`src/rtl/branch_pc_unit.sv`:
```
// Program counter with N-source branch operand select, absolute or PC-relative
// targets, and a Moore start/run/flush/done controller.
module branch_pc_unit #(
  parameter  int PC_W      = 10,
  parameter  int DATA_W    = 8,
  parameter  int NSRC      = 4,
  parameter  int FLUSH_CYC = 1,
  localparam int SEL_W     = $clog2(NSRC)
) (
  input  logic                   clk,
  input  logic                   reset,
  input  logic                   start,
  input  logic                   halt,
  input  logic                   stall,
  input  logic                   branch,
  input  logic                   cond,
  input  logic                   brmode,
  input  logic [SEL_W-1:0]       brsel,
  input  logic [NSRC*DATA_W-1:0] brsrc,
  output logic [PC_W-1:0]        pc,
  output logic                   flush,
  output logic                   taken,
  output logic                   done
);

  typedef enum logic [1:0] {
    IDLE  = 2'd0,
    RUN   = 2'd1,
    FLUSH = 2'd2,
    DONE  = 2'd3
  } state_t;

  localparam int         NSLOT      = 1 << SEL_W;
  localparam logic [3:0] FLUSH_INIT = 4'(FLUSH_CYC);

  state_t                         state_reg;
  logic [PC_W-1:0]                pc_reg;
  logic [3:0]                     cnt_reg;
  logic                           taken_reg;
  logic                           flush_reg;
  logic                           done_reg;

  logic [NSLOT-1:0][DATA_W-1:0]   slot;
  logic [DATA_W-1:0]              op;
  logic [PC_W-1:0]                op_abs;
  logic [PC_W-1:0]                op_rel;
  logic [PC_W-1:0]                target;

  // Out-of-range select slots alias source 0, so the mux needs no range compare.
  genvar gi;
  generate
    for (gi = 0; gi < NSLOT; gi++) begin : g_slot
      if (gi < NSRC) begin : g_live
        assign slot[gi] = brsrc[gi*DATA_W +: DATA_W];
      end else begin : g_alias
        assign slot[gi] = brsrc[DATA_W-1:0];
      end
    end
  endgenerate

  assign op = slot[brsel];

  generate
    if (DATA_W >= PC_W) begin : g_trunc
      assign op_abs = op[PC_W-1:0];
      assign op_rel = op[PC_W-1:0];
    end else begin : g_ext
      assign op_abs = {{(PC_W-DATA_W){1'b0}}, op};
      assign op_rel = {{(PC_W-DATA_W){op[DATA_W-1]}}, op};
    end
  endgenerate

  assign target = brmode ? (pc_reg + op_rel) : op_abs;

  always_ff @(posedge clk or posedge reset) begin
    if (reset) begin
      state_reg <= IDLE;
      pc_reg    <= '0;
      cnt_reg   <= '0;
      taken_reg <= 1'b0;
      flush_reg <= 1'b0;
      done_reg  <= 1'b0;
    end else begin
      taken_reg <= 1'b0;
      case (state_reg)
        IDLE, DONE: begin
          if (start) begin
            pc_reg    <= '0;
            state_reg <= RUN;
            done_reg  <= 1'b0;
          end
        end
        RUN: begin
          if (stall) begin
            // hold everything
          end else if (halt) begin
            state_reg <= DONE;
            done_reg  <= 1'b1;
          end else if (branch && cond) begin
            pc_reg    <= target;
            taken_reg <= 1'b1;
            if (FLUSH_CYC > 0) begin
              state_reg <= FLUSH;
              cnt_reg   <= FLUSH_INIT;
              flush_reg <= 1'b1;
            end
          end else begin
            pc_reg <= pc_reg + PC_W'(1);
          end
        end
        FLUSH: begin
          if (!stall) begin
            cnt_reg <= cnt_reg - 4'd1;
            // <=1 also recovers if the counter were ever found at zero here
            if (cnt_reg <= 4'd1) begin
              cnt_reg   <= '0;
              state_reg <= RUN;
              flush_reg <= 1'b0;
            end
          end
        end
        default: begin
          state_reg <= IDLE;
          flush_reg <= 1'b0;
          done_reg  <= 1'b0;
        end
      endcase
    end
  end

  assign pc    = pc_reg;
  assign flush = flush_reg;
  assign taken = taken_reg;
  assign done  = done_reg;

endmodule

```
`config.mk`:
```
export PLATFORM = ihp-sg13g2
export DESIGN_NAME = branch_pc_unit
export DESIGN_NICKNAME = d
export VERILOG_FILES = /design/src/rtl/branch_pc_unit.sv
export SDC_FILE = /design/constraint.sdc
export NUM_CORES = 1
export LEC_CHECK = 0
export BUFFER_PORTS_ARGS = -buffer_cell sg13g2_buf_2
export CAP_MARGIN = 10
export CORE_MARGIN = 30
export CORE_UTILIZATION = 40
export CTS_BUF_LIST = sg13g2_buf_4 sg13g2_buf_8 sg13g2_buf_16
export DETAILED_ROUTE_END_ITERATION = 10
export GPL_ROUTABILITY_DRIVEN = 0
export PLACE_DENSITY_LB_ADDON = 0.3
export SYNTH_ARGS = -nofsm -noshare
export SYNTH_HDL_FRONTEND = slang
export SYNTH_SLANG_ARGS = --single-unit
```
`constraint.sdc`:
```
create_clock -name clk -period 1.75 [get_ports clk]
set_input_delay 0.175 -clock clk [delete_from_list [all_inputs] [get_ports clk]]
set_output_delay 0.175 -clock clk [all_outputs]
set_load 0.01 [all_outputs]
```
# Word level (Yosys, flattened, before mapping)
# Index checks and enable logic that the tools add are counted.
[op_classes]
magnitude_cmp = 2
mux = 35
addsub = 3
eq_ne = 11
reduce_logical = 10
[op_table]
columns = ["op", "count"]
rows = [
  ["10-bit two-way mux", 5],
  ["4-bit two-way mux", 5],
  ["10-bit case mux with 2 select lines", 1],
  ["8-bit binary-select mux with 2-bit select", 1],
  ["2-bit inequality test (second input constant)", 7],
  ["1-bit two-way mux", 12],
  ["2-bit two-way mux", 6],
  ["10-bit by 1-bit adder with 10-bit output (second input constant)", 1],
  ["10-bit adder", 1],
  ["5-bit AND reduction", 2],
  ["8-bit two-way mux", 1],
  ["4-bit case mux with 2 select lines", 1],
  ["4-bit AND reduction", 2],
  ["2-bit case mux with 3 select lines", 1],
  ["6-bit AND reduction", 1],
  ["2-bit == test (second input constant)", 2],
  ["4-bit by 1-bit less-or-equal comparator with 1-bit output (second input constant)", 1],
  ["1-bit case mux with 2 select lines", 2],
  ["2-bit nonzero test", 2],
  ["4-bit by 1-bit subtractor with 4-bit output (second input constant)", 1],
  ["2-bit by 3-bit < comparator with 1-bit output (second input constant)", 1],
  ["3-bit inequality test (second input constant)", 1],
  ["2-bit by 1-bit == test with 1-bit output (second input constant)", 1],
  ["2-bit logical NOT", 1],
  ["other kinds (2)", 2],
]
[totals]
word_cells = 67
in_bits = 42
output_inout_bits = 13
register_bits = 19

# Logic depth before layout (Yosys ltp)
# Gate-level depths: netlist of run 1.
[logic_depth]
ltp_word = 8
mapped_depth = 11

# Worst setup path after synthesis of run 1
# No wires, ideal clock.
[synth_path]
path_kind = "flip-flop to flip-flop"
startpoint = "register pc_reg[1] (netlist: pc[1])"
endpoint = "register pc_reg[7] (netlist: pc[7])"
stages_incl_launch_ff = 11
t_arrival_ns = 1.457
t_required_ns = 1.624
path_slack_ns = 0.167
path_buffers = 1
synth_period_minus_slack_ns = 1.583
setup_ns = 0.126
path_cell_list = "dfrbpq_1 buf_1 nor2b_1 a22oi_1 a21oi_2 o21ai_1 and2_2 o21ai_1 a221oi_1 and4_1 o21ai_1"
[synth_between]
elab_chain_cells = 6
elab_cells_between_ends = 7
cone_classes = "2 x add/sub; 5 x mux"
[synth_lines]
columns = ["element", "line_no", "source"]
rows = [
  ["start: declaration", "37", "logic [PC_W-1:0] pc_reg;"],
  ["start signal: assignment", "100", "pc_reg <= target;"],
  ["start signal: assignment", "108", "pc_reg <= pc_reg + PC_W'(1);"],
  ["10-bit adder", "73", "assign target = brmode ? (pc_reg + op_rel) : op_abs;"],
  ["10-bit two-way mux", "73", ""],
  ["10-bit two-way mux *", "99", "end else if (branch && cond) begin"],
  ["10-bit two-way mux *", "96", "end else if (halt) begin"],
  ["10-bit two-way mux *", "94", "if (stall) begin"],
  ["10-bit case mux with 2 select lines *", "85", "case (state_reg)"],
]
# Mark *: on every way between the ends. The rest lies on a longest branch, timed or not. The select of a mux whose other input is x is not followed.
# A chain may end at the register's enable or synchronous reset.

# Worst setup path in the final report of run 1
[layout_path]
startpoint = "input brsel[0]"
endpoint = "register pc_reg[7] (netlist: pc[7])"
[layout_between]
elab_chain_cells = 8
[layout_lines]
columns = ["element", "line_no", "source"]
rows = [
  ["start: declaration", "18", "input logic [SEL_W-1:0] brsel,"],
  ["8-bit binary-select mux with 2-bit select *", "61", "assign op = slot[brsel];"],
  ["8-bit two-way mux (implied by the code) *", "61", ""],
  ["10-bit adder", "73", ""],
  ["10-bit two-way mux *", "73", ""],
  ["10-bit two-way mux *", "99", ""],
  ["10-bit two-way mux *", "96", ""],
  ["10-bit two-way mux *", "94", ""],
  ["10-bit case mux with 2 select lines *", "85", ""],
]
# Marks and branches as above.

==> results.md, run 1 <==
- Outcome: complete, no violations
- Top cell type's share of synthesized area: 0.256
- Largest net degree at the start of global routing: 9
- Detail-routed via count per cell: 6.18
- # port buffers: 54
- Worst R2R Setup Slack: 0.19 ns
- Max-Cap Viols: 0
- Final instance area: 0.00430 mm²
- Netlist cell types: 35
- Setup slack after layout: 0.142 ns
- Max reg flops: 10
- Pre-CTS WS: -0.0425 ns
- CTS resizes: 0
- Seq. cell area: 931 µm²
- Final Skew: 0.00248 ns
- Xor/xnor share of the synthesized area: 0.0319
- Chip width: 155 µm
- Root buffer cell: buf_4
- Max Clock Freq: 622 MHz
- Synthesis Warnings: 1
- Share of layout cells above drive strength 1: 0.198
- Diodes inserted: 0
- Simple-gate share of the synthesized area: 0.315
- Syn_nets: 319
- Min cycle time layout: 1.61 ns
- Post-synthesis compound-gate area fraction: 0.214
- Final core utilization: 0.478
- Mux contribution to synthesized area: 0.109
- Max-fanout violation count: 0
- Slew Viols, Final: 0
- Worst hold path startpoint: stall
- Synth top cells by count: 38 x o21ai_1, 27 x nand2_1, 25 x nor2_1
- Hold Crit Depth: 4
- # Taps: 0
- Starting Density: 0.406
- Num CTS Buffers: 5
- Drc violations: 0
- Highest metal used: Metal4
- Setup crit start: brsel[0]
- Top FF cell, synth: dfrbpq_1
- DRT Pass-1 Iters: 4
- Multi-input logic area: 0.00244 mm²
- CP required: 1.82 ns
- Iteration-0 DRC Markers: 114
- Min Hold Slack: 0.211 ns
- Dpl hpwl: 7.10 mm
- Reg-to-reg startpoint: pc[1]
- Worst-Margin Slew: 0.245 ns
- # fillers: 563
- Register area share after synthesis: 0.256
- Cell area after synthesis: 0.00364 mm²
- Wl on Metal2: 4.20 mm
- WL final: 8.49 mm
- Final Hold Vio Count: 0
- Metal4 wire length: 74 µm
- Final nets: 402
- Peak supply drop: 0.00346 V
- Clock transition at path regs: 0.04 ns
- Cts-stage hold buffer count: 0
- Slew margin rel.: 0.902
- H-tree levels: 2
- Synth area leader: dfrbpq_1
- DP Area: 0.00422 mm²
- P_leak: 309 nW
- R2r endpoint: pc[9]
- Top-count cell post-synth: o21ai_1
- Crit Path Max Fanout: 6
- Cells after Synth: 277
- Setup repair bufs after CTS: 0
- Worst-skew pair later-pin latency: 0.19 ns
- Syn avg cell area: 13.2 µm²
- Crit Path Category: in2reg
- DIE AREA: 0.0242 mm²
- Cell Pwr Density: 353 mW/mm²
- Total GRT Usage: 0.0486
- GRT overflow: 0
- Setup TNS: 0 ns
- CTS max path bufs: 2
- Worst min path class: in2reg
- Critical path endpoint category: flip-flop
- Row count: 25
- Final period util: 0.919
- Synth-to-layout area growth: 17.9%
- Final setup fails: 0
- Area contributors post-synth: dfrbpq_1 26%, o21ai_1 9.5%, mux4_1 8.4%, nand2_1 5.4%, nor2_1 5.0%
- First-pass GRT wire length: 13.6 mm
- Die Y: 155 µm
- Antenna violations before repair: 0
- FF-to-FF path depth: 10
- RSZ-0062 raised after global routing: false
- Ports: 55
- Largest family of logic cells by synthesized area: simple AND/OR/NAND/NOR gates
- Total number of vias: 2,218
- Core ar.: 0.00898 mm²
- Clk sink count: 19
- Worst path arrival time: 1.68 ns
- Vias in the first global route: 2,262
- CTS tree: done
- Flops & latches, synth: 19
- Setup crit start kind: primary input
- Metal3 WL: 4.22 mm
- Min-Delay Endpoint: state_reg[1]
- Routed len/inst: 23.7 µm
- Routed Antenna Nets: 0
layer usage:
layer | GRT usage | vias up
Metal5 | 0 | -
Metal4 | 0 | 0
Metal3 | 0.0847 | 31
Metal2 | 0.113 | 997
Metal1 | - | 1190
stage by stage:
stage | std cells | power, mW
after floorplan | 277 | 1.13
after global placement | 353 | 1.31
after detailed placement | 353 | 1.32
after CTS | 359 | 1.53
after global routing | 359 | 1.61
final | 359 | 1.51
cell usage in the layout (no fill, tap or decap), types with 6 or more instances in the layout:
cell type,synthesis,final
o21ai_1,38,38
a221oi_1,7,7
inv_1,16,17
mux4_1,8,8
nand2_1,27,27
nand3_1,15,15
buf_2,0,55
a22oi_1,10,10
nor2_1,25,25
nor3_1,14,14
a21oi_1,17,17
dfrbpq_1,19,19
nand4_1,6,6
and2_1,9,9
nand2b_1,8,8
buf_1,12,35
worst max-delay path by stage:
stage / end / slack (ns) / cells after the start
6_report: pc[7] / 0.14 / 10
5_1_grt: pc[9] / 0.05 / 10
4_1_cts: pc[7] / 0.16 / 10
3_5_place_dp: pc[7] / -0.04 / 10
3_3_place_gp: pc[9] / 0.03 / 12
2_1_floorplan: pc[7] / 0.17 / 10
layout make-up:
| cell class | count | share of cell area |
|---|---|---|
| clock buffer | 5 | 0.0169 |
| inverter | 17 | 0.0220 |
| sequential | 19 | 0.217 |
| multi-input combinational | 227 | 0.568 |
| timing repair buffer | 90 | 0.175 |
| clock inverter | 1 | 0.00127 |
critical path, stage by stage:
cell	delay, ns
buf_2	0.12
mux4_1	0.31
nor2_2	0.10
nor2_1	0.05
a221oi_1	0.23
a21o_2	0.20
o21ai_1	0.08
a221oi_1	0.16
and4_1	0.19
o21ai_1	0.05
kinds of logic (layout without fill, tap and decap cells):
logic type | after synthesis | in the layout
AND/OR/NAND/NOR | 129 | 129
AO/OA/AOI/OAI | 77 | 77
buffers and inverters | 31 | 113
flip-flops | 19 | 19
multiplexers | 13 | 13
XOR/XNOR | 8 | 8
power by group:
part	switching [mW]	total, mW	internal [mW]
logic	0.301	0.544	0.242
clock network	0.0975	0.204	0.107
registers	0.0611	0.767	0.705
total	0.460	1.51	1.05
(Power assumes the default switching activity.)
==> run 2: changes to the inputs <==
==> constraint.sdc (replaced) <==
create_clock -name clk -period 1.75 [get_ports clk]
set_input_delay 0.2625 -clock clk [delete_from_list [all_inputs] [get_ports clk]]
set_output_delay 0.2625 -clock clk [all_outputs]
set_load 0.01 [all_outputs]
==> run 2 against run 1 <==
Worst hold slack better by 0.088 ns; wire length grew 1.7%; clock power down 2%; clock-buffer cell count stayed put; sequential share of layout area decreased by 0.35 points; combinational power up 2%; non-clock buffer count up 9; die area is the same.
==> results.md, run 2 (same netlist as run 1, synthesis figures left out) <==
- Vias in the first global route: 2,318 (+2.5%)
- Root buffer cell: buf_4
- Worst-Margin Slew: 0.294 ns (+0.0493 ns)
- Row count: 25 (unchanged)
- Worst R2R Setup Slack: 0.24 ns (+0.05 ns)
- Total GRT Usage: 0.0490 (+0.000372)
- Pre-CTS WS: -0.104 ns (-0.0618 ns)
- RSZ-0062 raised after global routing: false
- Dpl hpwl: 7.28 mm (+2.5%)
- Max-fanout violation count: 0 (unchanged)
- Min Hold Slack: 0.299 ns (+0.0880 ns)
- Ports: 55 (unchanged)
- Setup slack after layout: 0.0888 ns (-0.0531 ns)
- Routed len/inst: 23.5 µm (-0.80%)
- Reg-to-reg startpoint: pc[0]
- Final setup fails: 0 (unchanged)
- Drc violations: 0 (unchanged)
- CP required: 1.81 ns (about the same)
- Cell Pwr Density: 349 mW/mm² (-0.98%)
- Final Hold Vio Count: 0 (unchanged)
- Slew margin rel.: 0.883 (-0.0196)
- Final instance area: 0.00437 mm² (+1.6%)
- Diodes inserted: 0 (unchanged)
- Max-Cap Viols: 0 (unchanged)
- CP Capture Point: pc[8]
- CTS resizes: 0 (unchanged)
- GRT overflow: 0 (unchanged)
- Setup crit start kind: primary input
- Max Clock Freq: 602 MHz (-3.2%)
- DIE AREA: 0.0242 mm² (unchanged)
- Metal4 wire length: 156 µm (+110%)
- Commonest non-fill, non-tap cell in the layout: buf_2
- DP Area: 0.00429 mm² (+1.7%)
- Crit Path Max Fanout: 6 (unchanged)
- Min cycle time layout: 1.66 ns (+0.0531 ns)
- Die Y: 155 µm (unchanged)
- Final period util: 0.949 (+0.0303)
- Power Total: 1.52 mW (+0.65%)
- Share of layout cells above drive strength 1: 0.201 (+0.00332)
- Worst-skew pair later-pin latency: 0.18 ns (about the same)
- FF-to-FF path depth: 10 (unchanged)
- Antenna violations before repair: 0 (unchanged)
- Clk sink count: 19 (unchanged)
- Chip width: 155 µm (unchanged)
- Total number of vias: 2,233 (+0.68%)
- Worst min path class: reg2reg
- Synth-to-layout area growth: 19.9%
- Peak supply drop: 0.00245 V (-29%)
- CTS tree: done
- DRT Pass-1 Iters: 4 (unchanged)
- Clock transition at path regs: 0.04 ns (about the same)
- # Taps: 0 (unchanged)
- H-tree levels: 2 (unchanged)
- Routed Antenna Nets: 0 (unchanged)
- Final Skew: 0.00367 ns (+0.00120 ns)
- Outcome: complete, no violations
- Setup crit start: brsel[0]
- P_leak: 304 nW (-1.5%)
- # fillers: 578 (+2.7%)
- Starting Density: 0.406 (unchanged)
- Crit Path Category: in2reg
- Iteration-0 DRC Markers: 134 (+18%)
- Most frequent cells in the layout: 58 x buf_2, 41 x buf_1, 38 x o21ai_1, 27 x nand2_1, 25 x nor2_1
- R2r endpoint: pc[7]
- Slew Viols, Final: 0 (unchanged)
- Setup repair bufs after CTS: 0 (unchanged)
- Cts-stage hold buffer count: 0 (unchanged)
- Metal3 WL: 4.25 mm (+0.66%)
- Largest net degree at the start of global routing: 9 (unchanged)
- Num CTS Buffers: 5 (unchanged)
- Core ar.: 0.00898 mm² (unchanged)
- Final nets: 411 (+2.2%)
- WL final: 8.64 mm (+1.7%)
- Detail-routed via count per cell: 6.07 (-1.8%)
- Wl on Metal2: 4.23 mm (+0.81%)
- # port buffers: 54 (unchanged)
- CTS max path bufs: 2 (unchanged)
- Max reg flops: 10 (unchanged)
- Critical path endpoint category: flip-flop
- Worst path arrival time: 1.72 ns (+0.04 ns)
- First-pass GRT wire length: 13.9 mm (+2.0%)
## run 2: cell type report
class / instances / area (µm²) / area share
clock buffers: 5 / 72.6 / 0.0166
clock inverters: 1 / 5.44 / 0.00125
inverters: 17 / 94.3 / 0.0216
multi-input cells: 227 / 2440 / 0.559
flip-flops and latches: 19 / 931 / 0.213
repair buffers: 99 / 824 / 0.189
## run 2: worst min-delay path by stage
| stage | start | to | slack [ns] | cells after the start |
|---|---|---|---|---|
| after detailed placement | flush | flush | 0.29 | 2 |
| final | flush | flush | 0.30 | 2 |
| after global placement | flush | flush | 0.29 | 2 |
| after global routing | stall | state_reg[1] | 0.32 | 4 |
| after CTS | stall | state_reg[1] | 0.29 | 4 |
| after floorplan | cnt_reg[3] | cnt_reg[3] | 0.28 | 2 |
## run 2: metrics by stage
step | instances | util | setup TNS (ns)
2_1_floorplan | 277 | - | 0
3_3_place_gp | 362 | 0.478 | -0.119
3_5_place_dp | 362 | 0.478 | -0.278
4_1_cts | 368 | 0.486 | 0
5_1_grt | 368 | 0.486 | 0
6_report | 368 | 0.486 | 0
## run 2: where the power goes
| part | internal (mW) | switching, mW | total (mW) |
|---|---|---|---|
| Combinational | 0.252 | 0.302 | 0.554 |
| Clock | 0.107 | 0.0935 | 0.200 |
| Sequential | 0.706 | 0.0649 | 0.771 |
| Total | 1.06 | 0.460 | 1.52 |
## run 2: metal layers
layer,vias up,global-route usage,part of all wire
Metal1,1210,-,-
Metal2,987,0.113,0.49
Metal3,36,0.0861,0.49
Metal4,0,0,0.018
Metal5,-,0,0
## run 2: worst max-delay path, cell delays in order
cell      delay [ns]
buf_2           0.12
mux4_1          0.30
nor2_2          0.10
nor2_1          0.06
a221oi_1        0.20
a21o_2          0.19
o21ai_1         0.08
buf_1           0.09
a22oi_1         0.11
nand2b_1        0.10
nand4_1         0.10
==> run 3: changes to the inputs <==
==> constraint.sdc (replaced) <==
create_clock -name clk -period 1.75 [get_ports clk]
set_input_delay 0.0875 -clock clk [delete_from_list [all_inputs] [get_ports clk]]
set_output_delay 0.0875 -clock clk [all_outputs]
set_load 0.01 [all_outputs]
==> run 3 against run 2 <==
Highest routed layer unchanged; sequential power fell by 0.6%; critical path depth fell by 1; flip-flop and latch count did not move; core utilization fell by 1.3 points; register-to-register slack got worse by 0.04 ns; cell count fell by 4.1%; largest cell class unchanged.
==> results.md, run 3 (same netlist as run 1, synthesis figures left out) <==
- First-pass GRT wire length: 13.1 mm (-5.2%)
- Worst min path class: in2reg
- Clock transition at path regs: 0.04 ns (about the same)
- Most frequent cells in the layout: 56 x buf_2, 38 x o21ai_1, 28 x buf_1, 27 x nand2_1, 25 x nor2_1
- DRT Pass-1 Iters: 4 (unchanged)
- Commonest non-fill, non-tap cell in the layout: buf_2
- Pre-CTS WS: 0.0685 ns (+0.173 ns)
- Max-fanout violation count: 0 (unchanged)
- Drc violations: 0 (unchanged)
- Max Clock Freq: 645 MHz (+7.2%)
- # Taps: 0 (unchanged)
- Ports: 55 (unchanged)
- Max reg flops: 10 (unchanged)
- Cell Pwr Density: 354 mW/mm² (+1.5%)
- Final setup fails: 0 (unchanged)
- Power Total: 1.51 mW (-1.1%)
- Total number of vias: 2,188 (-2.0%)
- Starting Density: 0.406 (unchanged)
- DP Cell Count: 347 (-4.1%)
- Crit Path Max Fanout: 6 (unchanged)
- Highest metal used: Metal4
- Final Skew: 0.00417 ns (+0.000494 ns)
- CTS tree: done
- Core ar.: 0.00898 mm² (unchanged)
- Min cycle time layout: 1.55 ns (-0.111 ns)
- RSZ-0062 raised after global routing: false
- DIE AREA: 0.0242 mm² (unchanged)
- Slew margin rel.: 0.880 (-0.00270)
- Final period util: 0.886 (-0.0635)
- Setup TNS: 0 ns (unchanged)
- Seq. cell area: 931 µm² (unchanged)
- Clk sink count: 19 (unchanged)
- # port buffers: 54 (unchanged)
- Root buffer cell: buf_4
- Max-Cap Viols: 0 (unchanged)
- Critical path endpoint category: flip-flop
- Worst path arrival time: 1.61 ns (-0.11 ns)
- Num CTS Buffers: 5 (unchanged)
- CTS resizes: 0 (unchanged)
- Vias in the first global route: 2,218 (-4.3%)
- Total GRT Usage: 0.0470 (-0.00198)
- Detail-routed via count per cell: 6.20 (+2.1%)
- Wl on Metal2: 3.80 mm (-10%)
- Final core utilization: 0.474 (-0.0125)
- Worst-Margin Slew: 0.301 ns (+0.00677 ns)
- P_leak: 312 nW (+2.5%)
- Post-Layout Cell Count: 353 (-4.1%)
- H-tree levels: 2 (unchanged)
- Antenna violations before repair: 0 (unchanged)
- Slew Viols, Final: 0 (unchanged)
- Iteration-0 DRC Markers: 174 (+30%)
- # fillers: 568 (-1.7%)
- Share of layout cells above drive strength 1: 0.204 (+0.00288)
- WL final: 8.45 mm (-2.2%)
- GRT overflow: 0 (unchanged)
- Final Hold Vio Count: 0 (unchanged)
- Dpl hpwl: 7.12 mm (-2.1%)
- CP required: 1.81 ns (about the same)
- Metal3 WL: 4.28 mm (+0.71%)
- Cts-stage hold buffer count: 0 (unchanged)
- Setup crit start kind: flip-flop
- Routed len/inst: 23.9 µm (+2.0%)
- Diodes inserted: 0 (unchanged)
- Chip width: 155 µm (unchanged)
- Metal4 wire length: 375 µm (+140%)
- Final nets: 396 (-3.6%)
- Multi-input logic area: 0.00244 mm² (unchanged)
- Synth-to-layout area growth: 16.8%
- Die Y: 155 µm (unchanged)
- Crit Path Category: reg2reg
- Setup repair bufs after CTS: 0 (unchanged)
- Peak supply drop: 0.00543 V (+120%)
- Row count: 25 (unchanged)
- CTS max path bufs: 2 (unchanged)
- Routed Antenna Nets: 0 (unchanged)
- Largest net degree at the start of global routing: 9 (unchanged)
- Outcome: complete, no violations
- Setup slack after layout: 0.200 ns (+0.111 ns)
- Worst-skew pair later-pin latency: 0.19 ns (about the same)
==> run 3: where the power goes <==
group	internal, mW	switching (mW)
Clock	0.107	0.0959
Sequential	0.705	0.0602
Combinational	0.238	0.301
==> run 3: path summary, 6_finish.rpt <==
check	end	cells after the start	slack (ns)	from
max in group asynchronous	pc[1]	3	1.24	reset
hold reg to reg	flush	2	0.30	flush
min in group asynchronous	pc[9]	2	0.21	reset
setup reg to reg	pc[9]	10	0.20	pc[0]
setup / recovery	pc[9]	10	0.20	pc[0]
hold / removal	state_reg[1]	4	0.13	stall
==> run 3: final cells by class <==
type                       count  share of cell area
multi-input combinational    227               0.574
inverter                      17              0.0222
timing repair buffer          84               0.167
clock buffer                   5              0.0171
clock inverter                 1             0.00128
sequential                    19               0.219
==> run 3: through the flow <==
step / hold slack (ns) / instance area, µm²
6_report: 0.127 / 4250
5_1_grt: 0.140 / 4250
4_1_cts: 0.115 / 4250
3_5_place_dp: 0.290 / 4180
3_3_place_gp: 0.286 / 4180
2_1_floorplan: 0.234 / 3640
==> run 3: worst max-delay path, stage by stage, from the launching register on <==
cell	delay, ns
dfrbpq_1	0.21
and2_1	0.09
a22oi_1	0.10
a21oi_2	0.11
o21ai_1	0.18
buf_1	0.15
nand2_2	0.11
and4_1	0.11
or4_1	0.19
xnor2_1	0.10
o21ai_1	0.08
==> run 3: layer usage <==
metal,GRT usage,up-vias
Metal1,-,1178
Metal2,0.104,957
Metal3,0.0854,53
Metal4,0,0
Metal5,0,-
